--- config.mk ---
export PLATFORM = ihp-sg13g2
export DESIGN_NAME = ctrl_pipe_unit
export DESIGN_NICKNAME = d
export VERILOG_FILES = /design/src/rtl/ctrl_pipe_unit.sv
export SDC_FILE = /design/constraint.sdc
export NUM_CORES = 1
export LEC_CHECK = 0
export ABC_CLOCK_PERIOD_IN_PS = 1700
export CAP_MARGIN = 30
export CELL_PAD_IN_SITES_DETAIL_PLACEMENT = 1
export CELL_PAD_IN_SITES_GLOBAL_PLACEMENT = 1
export CORE_ASPECT_RATIO = 0.75
export CORE_MARGIN = 20
export CORE_UTILIZATION = 40
export DETAILED_ROUTE_END_ITERATION = 8
export DONT_BUFFER_PORTS = 1
export PLACE_DENSITY = 0.81
export SYNTH_ARGS = -nofsm -noshare
export SYNTH_HDL_FRONTEND = slang
export SYNTH_SLANG_ARGS = --single-unit
--- constraint.sdc ---
create_clock -name clk_I -period 1.7 [get_ports clk_I]
set_input_delay 0.34 -clock clk_I [delete_from_list [all_inputs] [get_ports clk_I]]
set_output_delay 0.34 -clock clk_I [all_outputs]
set_load 0.03 [all_outputs]
--- src/rtl/ctrl_pipe_unit.sv ---
`default_nettype none
// +--------------------------------------------------------------------------+
// | ctrl_pipe_unit : RV32I decode + EX/MEM/WB control pipeline with hazards   |
// | Optional macro CTRL_PERF_CNT_EN enables stall/flush/retire counters.     |
// | Rev 1.0                                                                  |
// +--------------------------------------------------------------------------+
module ctrl_pipe_unit #(
  parameter int REG_AW         = 5,
  parameter bit ILLEGAL_AS_NOP = 1'b1
) (
  input  logic              clk_I,
  input  logic              rst_I,
  input  logic [31:0]       instr_I,
  input  logic              instrValid_I,
  input  logic              redirect_I,
  input  logic              memStall_I,
  output logic              stall_O,
  output logic              illegal_O,
  output logic [10:0]       exCtrl_O,
  output logic [REG_AW-1:0] exRd_O,
  output logic              exValid_O,
  output logic [10:0]       memCtrl_O,
  output logic [REG_AW-1:0] memRd_O,
  output logic              memValid_O,
  output logic [10:0]       wbCtrl_O,
  output logic [REG_AW-1:0] wbRd_O,
  output logic              wbValid_O,
  output logic [31:0]       stallCnt_O,
  output logic [31:0]       flushCnt_O,
  output logic [31:0]       retireCnt_O
);

  localparam logic [6:0] OPC_LOAD   = 7'b0000011;
  localparam logic [6:0] OPC_STORE  = 7'b0100011;
  localparam logic [6:0] OPC_OP     = 7'b0110011;
  localparam logic [6:0] OPC_OPIMM  = 7'b0010011;
  localparam logic [6:0] OPC_BRANCH = 7'b1100011;
  localparam logic [6:0] OPC_JAL    = 7'b1101111;
  localparam logic [6:0] OPC_JALR   = 7'b1100111;
  localparam logic [6:0] OPC_LUI    = 7'b0110111;
  localparam logic [6:0] OPC_AUIPC  = 7'b0010111;

  logic [6:0]        opc_w;
  logic [REG_AW-1:0] rd_w, rs1_w, rs2_w;
  logic [10:0]       decCtrl_w;
  logic              known_w, useRs1_w, useRs2_w, idOk_w, hazard_w, bubble_w;

  logic [10:0]       exCtrl_q, memCtrl_q, wbCtrl_q, exCtrl_d;
  logic [REG_AW-1:0] exRd_q, memRd_q, wbRd_q, exRd_d;
  logic              exValid_q, memValid_q, wbValid_q, exValid_d;

  assign opc_w = instr_I[6:0];
  assign rd_w  = REG_AW'(instr_I[11:7]);
  assign rs1_w = REG_AW'(instr_I[19:15]);
  assign rs2_w = REG_AW'(instr_I[24:20]);

  // Bundle layout: {wbSel[1:0], itype, jump, branch, aluOp, srcB, srcA, regWrite, memWrite, memRead}
  always_comb begin
    decCtrl_w = '0;
    known_w   = 1'b1;
    useRs1_w  = 1'b1;
    useRs2_w  = 1'b0;
    case (opc_w)
      OPC_LOAD:   decCtrl_w = 11'b01_0000_10101;
      OPC_STORE:  begin decCtrl_w = 11'b00_0000_10010; useRs2_w = 1'b1; end
      OPC_OP:     begin decCtrl_w = 11'b00_0001_00100; useRs2_w = 1'b1; end
      OPC_OPIMM:  decCtrl_w = 11'b00_1001_10100;
      OPC_BRANCH: begin decCtrl_w = 11'b00_0010_00000; useRs2_w = 1'b1; end
      OPC_JAL:    begin decCtrl_w = 11'b10_0100_11100; useRs1_w = 1'b0; end
      OPC_JALR:   decCtrl_w = 11'b10_0100_10100;
      OPC_LUI:    begin decCtrl_w = 11'b11_0000_00100; useRs1_w = 1'b0; end
      OPC_AUIPC:  begin decCtrl_w = 11'b00_0000_11100; useRs1_w = 1'b0; end
      default:    known_w = 1'b0;
    endcase
    if (rd_w == '0) decCtrl_w[2] = 1'b0;
  end

  assign idOk_w    = instrValid_I & (known_w | ~ILLEGAL_AS_NOP);
  assign illegal_O = instrValid_I & ~known_w;

  assign hazard_w = exValid_q & exCtrl_q[0] & (exRd_q != '0) & instrValid_I &
                    ((useRs1_w & (rs1_w == exRd_q)) | (useRs2_w & (rs2_w == exRd_q)));

  // Redirect outranks the load-use stall: the dependent instruction is being dropped anyway.
  assign stall_O  = ~rst_I & (memStall_I | (~redirect_I & hazard_w));
  assign bubble_w = redirect_I | hazard_w | ~idOk_w;

  always_comb begin
    exValid_d = 1'b0;
    exCtrl_d  = '0;
    exRd_d    = '0;
    if (!bubble_w) begin
      exValid_d = 1'b1;
      exCtrl_d  = decCtrl_w;
      exRd_d    = rd_w;
    end
  end

  always_ff @(posedge clk_I) begin
    if (rst_I) begin
      exValid_q  <= 1'b0;  exCtrl_q  <= '0;  exRd_q  <= '0;
      memValid_q <= 1'b0;  memCtrl_q <= '0;  memRd_q <= '0;
      wbValid_q  <= 1'b0;  wbCtrl_q  <= '0;  wbRd_q  <= '0;
    end else if (!memStall_I) begin
      exValid_q  <= exValid_d;   exCtrl_q  <= exCtrl_d;   exRd_q  <= exRd_d;
      memValid_q <= exValid_q;   memCtrl_q <= exCtrl_q;   memRd_q <= exRd_q;
      wbValid_q  <= memValid_q;  wbCtrl_q  <= memCtrl_q;  wbRd_q  <= memRd_q;
    end
  end

  assign exCtrl_O   = exCtrl_q;
  assign exRd_O     = exRd_q;
  assign exValid_O  = exValid_q;
  assign memCtrl_O  = memCtrl_q;
  assign memRd_O    = memRd_q;
  assign memValid_O = memValid_q;
  assign wbCtrl_O   = wbCtrl_q;
  assign wbRd_O     = wbRd_q;
  assign wbValid_O  = wbValid_q;

`ifdef CTRL_PERF_CNT_EN
  logic [31:0] stallCnt_q, flushCnt_q, retireCnt_q;

  always_ff @(posedge clk_I) begin
    if (rst_I) begin
      stallCnt_q  <= '0;
      flushCnt_q  <= '0;
      retireCnt_q <= '0;
    end else if (!memStall_I) begin
      if (redirect_I)                stallCnt_q  <= stallCnt_q;
      else if (hazard_w)             stallCnt_q  <= stallCnt_q + 32'd1;
      if (redirect_I)                flushCnt_q  <= flushCnt_q + 32'd1;
      if (wbValid_q)                 retireCnt_q <= retireCnt_q + 32'd1;
    end
  end

  assign stallCnt_O  = stallCnt_q;
  assign flushCnt_O  = flushCnt_q;
  assign retireCnt_O = retireCnt_q;
`else
  assign stallCnt_O  = '0;
  assign flushCnt_O  = '0;
  assign retireCnt_O = '0;
`endif

endmodule
`default_nettype wire

Word-level counts from Yosys, hierarchy flattened --
Cells that the tools add are included.
Storage, ports and cells: bits in registers 51, output and inout bits 149, bits in read-only memories 0, memory bits (writable) 0, input bits 37, bits in latches 0, memories kept 0
Cells by class: divide/modulo/power cells 0, shift-type cells 0, multipliers 0, bitwise logic cells 18, magnitude comparators 0, muxes and demuxes 8, $add $sub $neg 0, eq/ne operators 11, reduce and logical (&&, ||, !) cells 5
Operators with widths (count):
- 11-bit case mux with 9 select lines | 1
- 7-bit by 6-bit == test with 1-bit output (second input constant) | 3
- 7-bit == test (second input constant) | 3
- 7-bit by 5-bit == test with 1-bit output (second input constant) | 2
- 11-bit two-way mux | 1
- 1-bit AND | 10
- 5-bit == test | 2
- 9-bit OR reduction | 1
- 7-bit by 2-bit == test with 1-bit output (second input constant) | 1
- 3-bit OR reduction | 2
- 5-bit logical NOT | 1
- 1-bit two-way mux | 5
- 5-bit two-way mux | 1
- 5-bit nonzero test | 1
- 1-bit inverter | 4
- 1-bit bitwise OR | 4

Longest topological paths before layout --
Gate-level depths: netlist of the first run.
depth in word-level cells 9, mapped depth 8, depth with buffers taken out 6

Worst setup path after synthesis of the first run --
No wires, ideal clock.
path type input port to output port, start in instr_I[2], end out stall_O, buffers on the path 0, stages 5, setup slack 0.209 ns, arrival time 1.151 ns, cells stage by stage or2_1 or4_1 nor4_1 o21ai_1 a21oi_1
On the way: longest elaborated chain between the ends 9, elaborated cells on any way between the ends 17
RTL lines:
- from (decl) | line 13 | input logic [31:0] instr_I,
- 7-bit by 5-bit == test with 1-bit output (tied with other cells) | line 63 | case (opc_w)
- 3-bit OR reduction (no source line)
- 1-bit two-way mux | line 63
- 1-bit AND | line 82 | ((useRs1_w & (rs1_w == exRd_q)) | (useRs2_w & (rs2_w == exRd_q)));
- 1-bit bitwise OR * | line 82
- 1-bit AND * | line 81 | assign hazard_w = exValid_q & exCtrl_q[0] & (exRd_q != '0) & instrValid_I &
- 1-bit AND * | line 85 | assign stall_O = ~rst_I & (memStall_I | (~redirect_I & hazard_w));
- 1-bit bitwise OR * | line 85
- 1-bit AND * | line 85
- to (decl) | line 17 | output logic stall_O,
Mark *: on every way between the ends. The rest lies on a longest branch, timed or not.

Worst setup path in the final report of the first run --
start reg exRd_q[1], in the netlist exRd_O[1], end out stall_O
On the way: longest elaborated chain between the ends 7, elaborated cells on any way between the ends 12
RTL lines:
- from (decl) | line 49 | logic [REG_AW-1:0] exRd_q, memRd_q, wbRd_q, exRd_d;
- from (signal assigned) | line 105 | exValid_q <= exValid_d; exCtrl_q <= exCtrl_d; exRd_q <= exRd_d;
- 5-bit == test or 5-bit nonzero test (tied branches) | line 82, 81
- 1-bit AND (on tied branches) | line 82, 81
- 1-bit bitwise OR or 1-bit AND (tied branches) | line 82, 81
- 1-bit AND * | line 81
- 1-bit AND * | line 85
- 1-bit bitwise OR * | line 85
- 1-bit AND * | line 85
Marked as above.

==> results of run 1 <==
area by class of cell:
class | instances | area share [%]
sequential | 51 | 43.6
multi-input combinational | 195 | 30.5
tie | 147 | 18.6
timing repair buffer | 25 | 3.38
clock buffer | 9 | 2.27
inverter | 12 | 1.14
clock inverter | 5 | 0.474
power by group through the flow:
stage / combinational (mW) / clock [mW] / sequential (mW)
3_3_place_gp: 0.179 / 0 / 1.64
6_report: 0.199 / 0.473 / 1.62
3_5_place_dp: 0.181 / 0 / 1.64
4_1_cts: 0.181 / 0.497 / 1.62
5_1_grt: 0.217 / 0.537 / 1.61
2_1_floorplan: 0.226 / 0 / 1.64
metrics by stage:
| stage | instance area (um^2) | TNS, ns | hold WS (ns) | total power, mW | worst slack [ns] |
|---|---|---|---|---|---|
| after floorplan | 6230 | 0 | 0.361 | 1.87 | 0.209 |
| after global placement | 5510 | 0 | 0.327 | 1.82 | 0.140 |
| after detailed placement | 5510 | 0 | 0.340 | 1.82 | 0.0846 |
| after CTS | 5680 | 0 | 0.149 | 2.29 | 0.00248 |
| after global routing | 5750 | -0.0426 | 0.141 | 2.37 | -0.0426 |
| final | 5750 | 0 | 0.148 | 2.29 | 0.0729 |
registers in the layout (all words and copies together), names as in the netlist:
| name | cells |
|---|---|
| wbRd_O | 5 |
| wbValid_O | 1 |
| exCtrl_O | 11 |
| exRd_O | 5 |
| wbCtrl_O | 11 |
| memCtrl_O | 11 |
| memValid_O | 1 |
| memRd_O | 5 |
| exValid_O | 1 |
cells by family after synthesis:
| group | after synthesis | synth area share, % |
|---|---|---|
| and+or+nand+nor | 126 | 20.4 |
| buffers and inverters | 124 | 17.8 |
| AOI/OAI and AO/OA | 59 | 10.5 |
| DFF | 51 | 48.2 |
| xor gates and xnor gates | 10 | 2.80 |
| other | 2 | 0.280 |
final timing paths:
kind              slack [ns]  startpoint            to  cells after the start
setup / recovery        0.07   exRd_O[1]       stall_O                      7
hold / removal          0.15       rst_I     wbValid_O                      1
setup reg to reg        0.19   exRd_O[1]  exCtrl_O[10]                      8
hold reg to reg         0.32   exRd_O[1]     exRd_O[1]                      2
synth_stat cells, drive strengths merged, types with 2 or more instances:
library cell / n / area, um^2
buf: 112 / 858
nor2: 4 / 32.7
dfrbpq: 51 / 2500
xnor2: 5 / 72.6
o21ai: 19 / 172
or4: 6 / 87.1
and2: 2 / 18.1
a21oi: 38 / 345
nand2: 89 / 646
nor3: 2 / 32.7
or2: 4 / 36.3
nor4: 2 / 21.8
nand2b: 6 / 54.4
xor2: 5 / 72.6
nand3b: 3 / 38.1
nand3: 3 / 27.2
inv: 12 / 65.3
what timing repair did:
item,in CTS,in global routing
pin swaps,0,2
hold endpoints to repair,0,0
endpoints found under the setup margin,1,1
resized for setup,2,7
setup buffers,0,6
placed cells by master, fill, tap and decap left out:
master and count:
nand3_1 3, o21ai_1 19, tielo 96, and4_2 1, nand2_1 89, buf_2 3, nor3_2 2, dfrbpq_2 5
buf_1 21, a22oi_1 1, or4_1 6, or3_1 1, and3_1 1, nand4_1 1, nor4_2 1, a21oi_1 38
nor2_2 1, nor2_1 3, nor2b_1 1, or2_1 4, xor2_1 5, buf_4 10, nand2b_1 6, nand3b_1 3
and2_1 2, a221oi_1 1, nor4_1 1, tiehi 51, inv_1 17, xnor2_1 5, dfrbpq_1 46
metal layers:
layer | share of wire (%) | routed length [um] | global-route usage, % | vias to the layer above
Metal5 | 0 | 0 | 0 | -
Metal4 | 0.81 | 102 | 0 | 0
Metal1 | - | - | - | 1137
Metal3 | 46 | 5760 | 11.7 | 16
Metal2 | 54 | 6760 | 17.4 | 875
==> results.toml, run 1 <==
[outcome]
status = "finished clean"

[die]
start_util_pct = 41.8
fp.dieArea_um2 = 23700
io_pins = 186
die_h_um = 139
core_um2 = 12400
tap-cell-count = 0
placementRows = 25
fp.dieW_um = 171

[power_and_ir_drop]
pwr-share-seq_pct = 70.7
leakagePower_nw = 380
power_frac_comb_pct = 8.7
power_density_nw_per_um2 = 398
switching_power_mw = 0.450
clkPwrFrac_pct = 20.7
sw_frac_of_total_pct = 19.7
p_int_mw = 1.84
ir_drop_mv = 4.08

[clock_tree]
numCtsBuffers = 9
cts_htree_levels = 3
cts.path.max_buffers = 2
clk_pin_slew_ns = 0.06
cts_tree = "done"
holdBufCountCts = 0
clkSinkCount = 51
clock-root-buffer = "buf_4"
clk_latency_ns = 0.24

[route]
dr.first_iter.drc_count = 72
wl_per_cell_um = 28.4
drt_first_pass_iters = 4
drc = 0
wl_um = 12600
viasPerCell = 4.57
drtAntennaViolNets = 0
dr_total_vias = 2028

[sta]
worst_slew_pin_slew_ns = 0.209
max_slew_margin_pct = 91.7
hold_viol_final = 0
fmax_ghz = 0.615
drv_fanout = 0
fin_crit_sh_pct = 95.7
finalMaxSlewViolations = 0
period_needed_ns = 1.63
finalSetupViolations = 0
fin_skew_ns = 0.0101

[critical_path]
required_ns = 1.36
arrival_ns = 1.29
end_kind = "output port"
cp_cell_sequence = "or4_1, o21ai_1, a21oi_1, and4_2, o21ai_1, a21oi_1, buf_4"
path_buf_inv = 1
cp_slowest_cell = "dfrbpq_2"
worst_path_dominant_cell_family = "compound AO/OA/AOI/OAI gates"
worst-setup-path-type = "reg2out"
cp_slowest_stage_delay_ns = 0.21
crit_path_max_fanout = 4
setup.worst_path.start_class = "flip-flop"

[final_layout]
stdcell_count = 444
finalNetCount = 478
antenna_cells = 0
multiInputGateArea_um2 = 1750
fill_cells = 926
regArea_um2 = 2510
utilization_pct = 46.4
areaGrowthSynthToFinish_pct = 11.0
final_layout_size_suffix_gt1_share_pct = 5.18

[synthesis]
syn_inst = 372
ys_warn_count = 1
netlist_area_um2 = 5180
ys.flop_type = "dfrbpq_1"
ys_ff_latch = 51
synth_cell_types = 29
ys_seq_area_share_pct = 48.2
avgSynthCellArea_um2 = 13.9

[place]
gp_routability_congestion = 0.582
dp_cells = 424
hpwl_um = 10400
io_buffer_count = 0

[global_routing]
antenna_found_initial = 0
grt_pass1_wl_um = 18200
grt_overflow_total = 0
track_usage_pct = 7.15
grt_start_max_net_pins = 44
grt_pass1_vias = 2226

[run]
drv_cap = 0

[min_path]
hold_class = "in2reg"
Power figures use the tool's default switching activity.
==> inputs of run 2 (changes only) <==
CAP_MARGIN = 15   (was 30)
PLACE_DENSITY = unset   (was 0.81)
PLACE_DENSITY_LB_ADDON = 0.15   (was unset)
RECOVER_POWER = 25   (was unset)
==> run 2 against run 1 <==
- setup slack gained 0.0037 ns
- critical path type unchanged
- final cell count decreased by 0.23%
- clock skew down 0.0033 ns
- sequential power about the same
- sequential cell count stayed put
- sequential share of layout area hardly changed
- clock power up 2%
==> results.toml, run 2 (synthesis gave the netlist of run 1 again) <==
[outcome]
status = "finished clean"

[sta]
period_needed_ns = 1.62
fin_hold_ws_ns = 0.147
finalSetupViolations = 0
drv_fanout = 0
worst_slew_pin_slew_ns = 0.231
hold_viol_final = 0
rsz0062_at_grt = "yes"
fin_crit_sh_pct = 95.5
fin_skew_ns = 0.00680
finalMaxSlewViolations = 0
fmax_ghz = 0.616
max_slew_margin_pct = 90.8

[global_routing]
grt_start_max_net_pins = 44
track_usage_pct = 7.19
grt_pass1_wl_um = 18200
antenna_found_initial = 0
grt_overflow_total = 0
grt_pass1_vias = 2281

[die]
tap-cell-count = 0
core_um2 = 12400
fp.dieArea_um2 = 23700
die_h_um = 139
io_pins = 186
start_util_pct = 41.8
placementRows = 25
fp.dieW_um = 171

[critical_path]
rrSetupSlack_ns = 0.24
setup.worst_path.start_class = "flip-flop"
arrival_ns = 1.28
crit_path_max_fanout = 4
timing.rr.end = "exCtrl_O[10]"
end_kind = "output port"
required_ns = 1.36
timing.rr.start = "exRd_O[1]"
worst-setup-path-type = "reg2out"
rr_worst_depth = 8

[power_and_ir_drop]
ir_drop_mv = 5.76
power_frac_comb_pct = 8.6
power_density_nw_per_um2 = 400
switching_power_mw = 0.457
clkPwrFrac_pct = 20.9
leakagePower_nw = 384
pwr-share-seq_pct = 70.4
p_int_mw = 1.84
sw_frac_of_total_pct = 19.9

[route]
dr.first_iter.drc_count = 71
viasPerCell = 4.65
dr_total_vias = 2062
drtAntennaViolNets = 0
drt_first_pass_iters = 4
drc = 0
wl_um = 12800
wl_per_cell_um = 28.8

[clock_tree]
clk_pin_slew_ns = 0.06
cts_htree_levels = 3
numCtsBuffers = 9
clkSinkCount = 51
cts.path.max_buffers = 2
clock-root-buffer = "buf_4"
holdBufCountCts = 0
clk_latency_ns = 0.24
cts_tree = "done"

[final_layout]
antenna_cells = 0
layout.cells.most_common = "tielo"
finalNetCount = 477
final_cell_mix = "tielo, nand2_1, tiehi, dfrbpq_1, a21oi_1"
stdcell_count = 443
final_layout_size_suffix_gt1_share_pct = 4.97
areaGrowthSynthToFinish_pct = 10.9

[min_path]
hold_depth = 1
whs_endpoint = "memRd_O[2]"
hold_class = "in2reg"
min_from = "rst_I"

[place]
gp_routability_congestion = 0.577
dp_cells = 424
hpwl_um = 10500
io_buffer_count = 0

[run]
drv_cap = 0
run 2: changes by cell type in the layout (fill, tap and decap cells not counted):
cell / previous run / this run
buf_1: 21 / 22
a21oi_2: 0 / 1
a21oi_1: 38 / 37
buf_2: 3 / 1
run 2: stage by stage:
step           area (um^2)  util (%)  power, mW  setup WS [ns]  TNS [ns]
2_1_floorplan         6230         -       1.87          0.209         0
3_3_place_gp          5510      44.5       1.82          0.120         0
3_5_place_dp          5510      44.5       1.82         0.0867         0
4_1_cts               5700      46.0       2.30        0.00151         0
5_1_grt               5740      46.4       2.38        -0.0391   -0.0391
6_report              5740      46.4       2.30         0.0767         0
run 2: power by group through the flow:
stage	logic [mW]	clock network [mW]	registers (mW)
after floorplan	0.226	0	1.64
after global placement	0.180	0	1.64
after detailed placement	0.181	0	1.64
after CTS	0.182	0.502	1.62
after global routing	0.216	0.546	1.61
final	0.199	0.481	1.62
run 2: final cells by class:
cell class / instances / area [um^2]
clock inverters: 5 / 27.2
fillers: 922 / 6640
multi-input cells: 195 / 1760
tie cells: 147 / 1070
flip-flops and latches: 51 / 2510
inverters: 12 / 65.3
repair buffers: 24 / 183
clock buffers: 9 / 131
run 2: per-layer routing:
layer / share of wire [%] / global-route usage (%) / wire length (um) / vias up
Metal1: - / - / - / 1129
Metal2: 53 / 16.9 / 6740 / 924
Metal3: 47 / 12.3 / 6020 / 9
Metal4: 0.12 / 0 / 15 / 0
Metal5: 0 / 0 / 0 / -
run 2: how the worst max path moves through the flow:
stage / startpoint / end / slack, ns / cells after the start
finish: exRd_O[1] / stall_O / 0.08 / 7
global route: exRd_O[1] / stall_O / -0.04 / 7
CTS: exRd_O[1] / stall_O / 0.002 / 7
detailed placement: instr_I[2] / exCtrl_O[9] / 0.09 / 7
global placement: instr_I[2] / exCtrl_O[3] / 0.12 / 7
floorplan: instr_I[2] / stall_O / 0.21 / 5
run 2: repair_timing:
item,CTS,global route
setup buffers,1,4
resized for setup,5,5
endpoints found under the setup margin,1,1
pin swaps,1,5
run 2: worst max-delay path, stage by stage (launching register included):
cell      delay (ns)
dfrbpq_2        0.22
buf_1           0.09
xor2_1          0.10
or4_1           0.17
nor4_2          0.12
o21ai_1         0.12
a21oi_2         0.09
buf_4           0.12
==> inputs of run 3 (changes only) <==
CORE_UTILIZATION = 45   (was 40)
==> run 3 against run 2 <==
- worst hold slack improved by 0.0069 ns
- setup slack improved by 0.0095 ns
- clock skew fell by 0.0012 ns
- via count rose by 1.1%
- global-route usage rose by 0.50 points
- sequential power barely moved
- critical path type unchanged
==> results.toml, run 3 (synthesis gave the netlist of run 1 again) <==
[route]
wl_metal3_um = 5720
metal4_length_um = 167
dr.first_iter.drc_count = 98
drc = 0
dr_total_vias = 2085
drtAntennaViolNets = 0
viasPerCell = 4.72
metal2_length_um = 6630
wl_um = 12500
drt_first_pass_iters = 4
wl_per_cell_um = 28.3

[critical_path]
cp_cell_sequence = "buf_2, xor2_1, or4_1, nor4_2, o21ai_1, a21oi_1, buf_4"
worst-setup-path-type = "reg2out"
startpoint = "exRd_O[1]"
setup.worst_path.start_class = "flip-flop"
rr_worst_depth = 8
cp_slowest_cell = "dfrbpq_2"
timing.rr.end = "exCtrl_O[4]"
end_kind = "output port"
required_ns = 1.36
cp_slowest_stage_delay_ns = 0.21
rrSetupSlack_ns = 0.22
crit_path_max_fanout = 4
timing.rr.start = "exRd_O[1]"
arrival_ns = 1.27

[die]
tap-cell-count = 0
fp.dieW_um = 164
io_pins = 186
start_util_pct = 48.3
placementRows = 23
fp.dieArea_um2 = 21800
die_h_um = 133
core_um2 = 10700

[sta]
finalSetupViolations = 0
fmax_ghz = 0.620
period_needed_ns = 1.61
finalMaxSlewViolations = 0
fin_tns_setup_ns = 0
hold_viol_final = 0
max_slew_margin_pct = 89.8
setup_slack_ns = 0.0862
worst_slew_pin_slew_ns = 0.256
fin_skew_ns = 0.00559
drv_fanout = 0
fin_crit_sh_pct = 94.9

[power_and_ir_drop]
ir_drop_mv = 4.72
sw_frac_of_total_pct = 19.9
power_density_nw_per_um2 = 401
pwr-share-seq_pct = 70.5
power_frac_comb_pct = 8.7
p_int_mw = 1.84
leakagePower_nw = 283
clkPwrFrac_pct = 20.9
switching_power_mw = 0.456

[place]
dp_cells = 423
dp_slack_ns = 0.0660
hpwl_um = 10400
gp_routability_congestion = 0.591
io_buffer_count = 0

[final_layout]
antenna_cells = 0
stdcell_count = 442
layout.cells.most_common = "tielo"
fill_cells = 776
final_layout_size_suffix_gt1_share_pct = 4.75
final_cell_mix = "tielo, nand2_1, tiehi, dfrbpq_1, a21oi_1"
finalNetCount = 476
areaGrowthSynthToFinish_pct = 10.6

[clock_tree]
cts_tree = "done"
holdBufCountCts = 0
clk_pin_slew_ns = 0.05
cts_htree_levels = 3
clk_latency_ns = 0.24
cts.path.max_buffers = 2
numCtsBuffers = 9
clock-root-buffer = "buf_4"
clkSinkCount = 51

[global_routing]
track_usage_pct = 7.69
antenna_found_initial = 0
grt_pass1_vias = 2271
grt_overflow_total = 0
grt_start_max_net_pins = 44
grt_pass1_wl_um = 18100

[min_path]
hold_class = "in2reg"
hold_depth = 1
whs_endpoint = "wbRd_O[2]"
min_from = "rst_I"

[outcome]
status = "finished clean"

[run]
drv_cap = 0
[run 3: timing repair]
action,4_1_cts,5_1_grt
setup buffers,0,5
endpoints found under the setup margin,0,1
resized for setup,0,7
[run 3: cell type report]
| class | count | area [um^2] | share of cell area, % |
|---|---|---|---|
| repair buffers | 23 | 178 | 3.10 |
| inverters | 12 | 65.3 | 1.14 |
| tie cells | 147 | 1070 | 18.6 |
| flip-flops and latches | 51 | 2510 | 43.7 |
| multi-input cells | 195 | 1750 | 30.6 |
| clock inverters | 5 | 27.2 | 0.475 |
| clock buffers | 9 | 131 | 2.28 |
[run 3: worst max-delay path by stage]
stage	slack, ns	to
floorplan	0.21	stall_O
global placement	0.15	exRd_O[2]
detailed placement	0.07	exCtrl_O[4]
CTS	0.01	stall_O
global route	-0.05	stall_O
finish	0.09	stall_O
[run 3: critical path, delay by kind of cell (launching register included)]
family	cells	cell delay (ns)
compound gates	2	0.18
flops	1	0.21
xor+xnor	1	0.10
buf+inv	2	0.20
simple gates	2	0.35
[run 3: power by group through the flow]
stage               clock, mW  combinational [mW]  sequential, mW
floorplan                   0               0.226            1.64
global placement            0               0.179            1.64
detailed placement          0               0.180            1.64
CTS                     0.502               0.180            1.62
global route            0.544               0.217            1.61
finish                  0.479               0.199            1.62
[run 3: through the flow]
step / power [mW] / utilization, % / cell area (um^2) / hold slack, ns
2_1_floorplan: 1.87 / - / 6230 / 0.361
3_3_place_gp: 1.82 / 51.3 / 5510 / 0.344
3_5_place_dp: 1.82 / 51.3 / 5510 / 0.348
4_1_cts: 2.30 / 52.8 / 5660 / 0.150
5_1_grt: 2.37 / 53.4 / 5730 / 0.123
6_report: 2.29 / 53.4 / 5730 / 0.154
[run 3: per-layer routing]
metal / up-vias / global-route usage, % / share of wire [%]
Metal4: 0 / 0 / 1.3
Metal3: 30 / 12.7 / 46
Metal1: 1134 / - / -
Metal2: 921 / 18.7 / 53
Metal5: - / 0 / 0
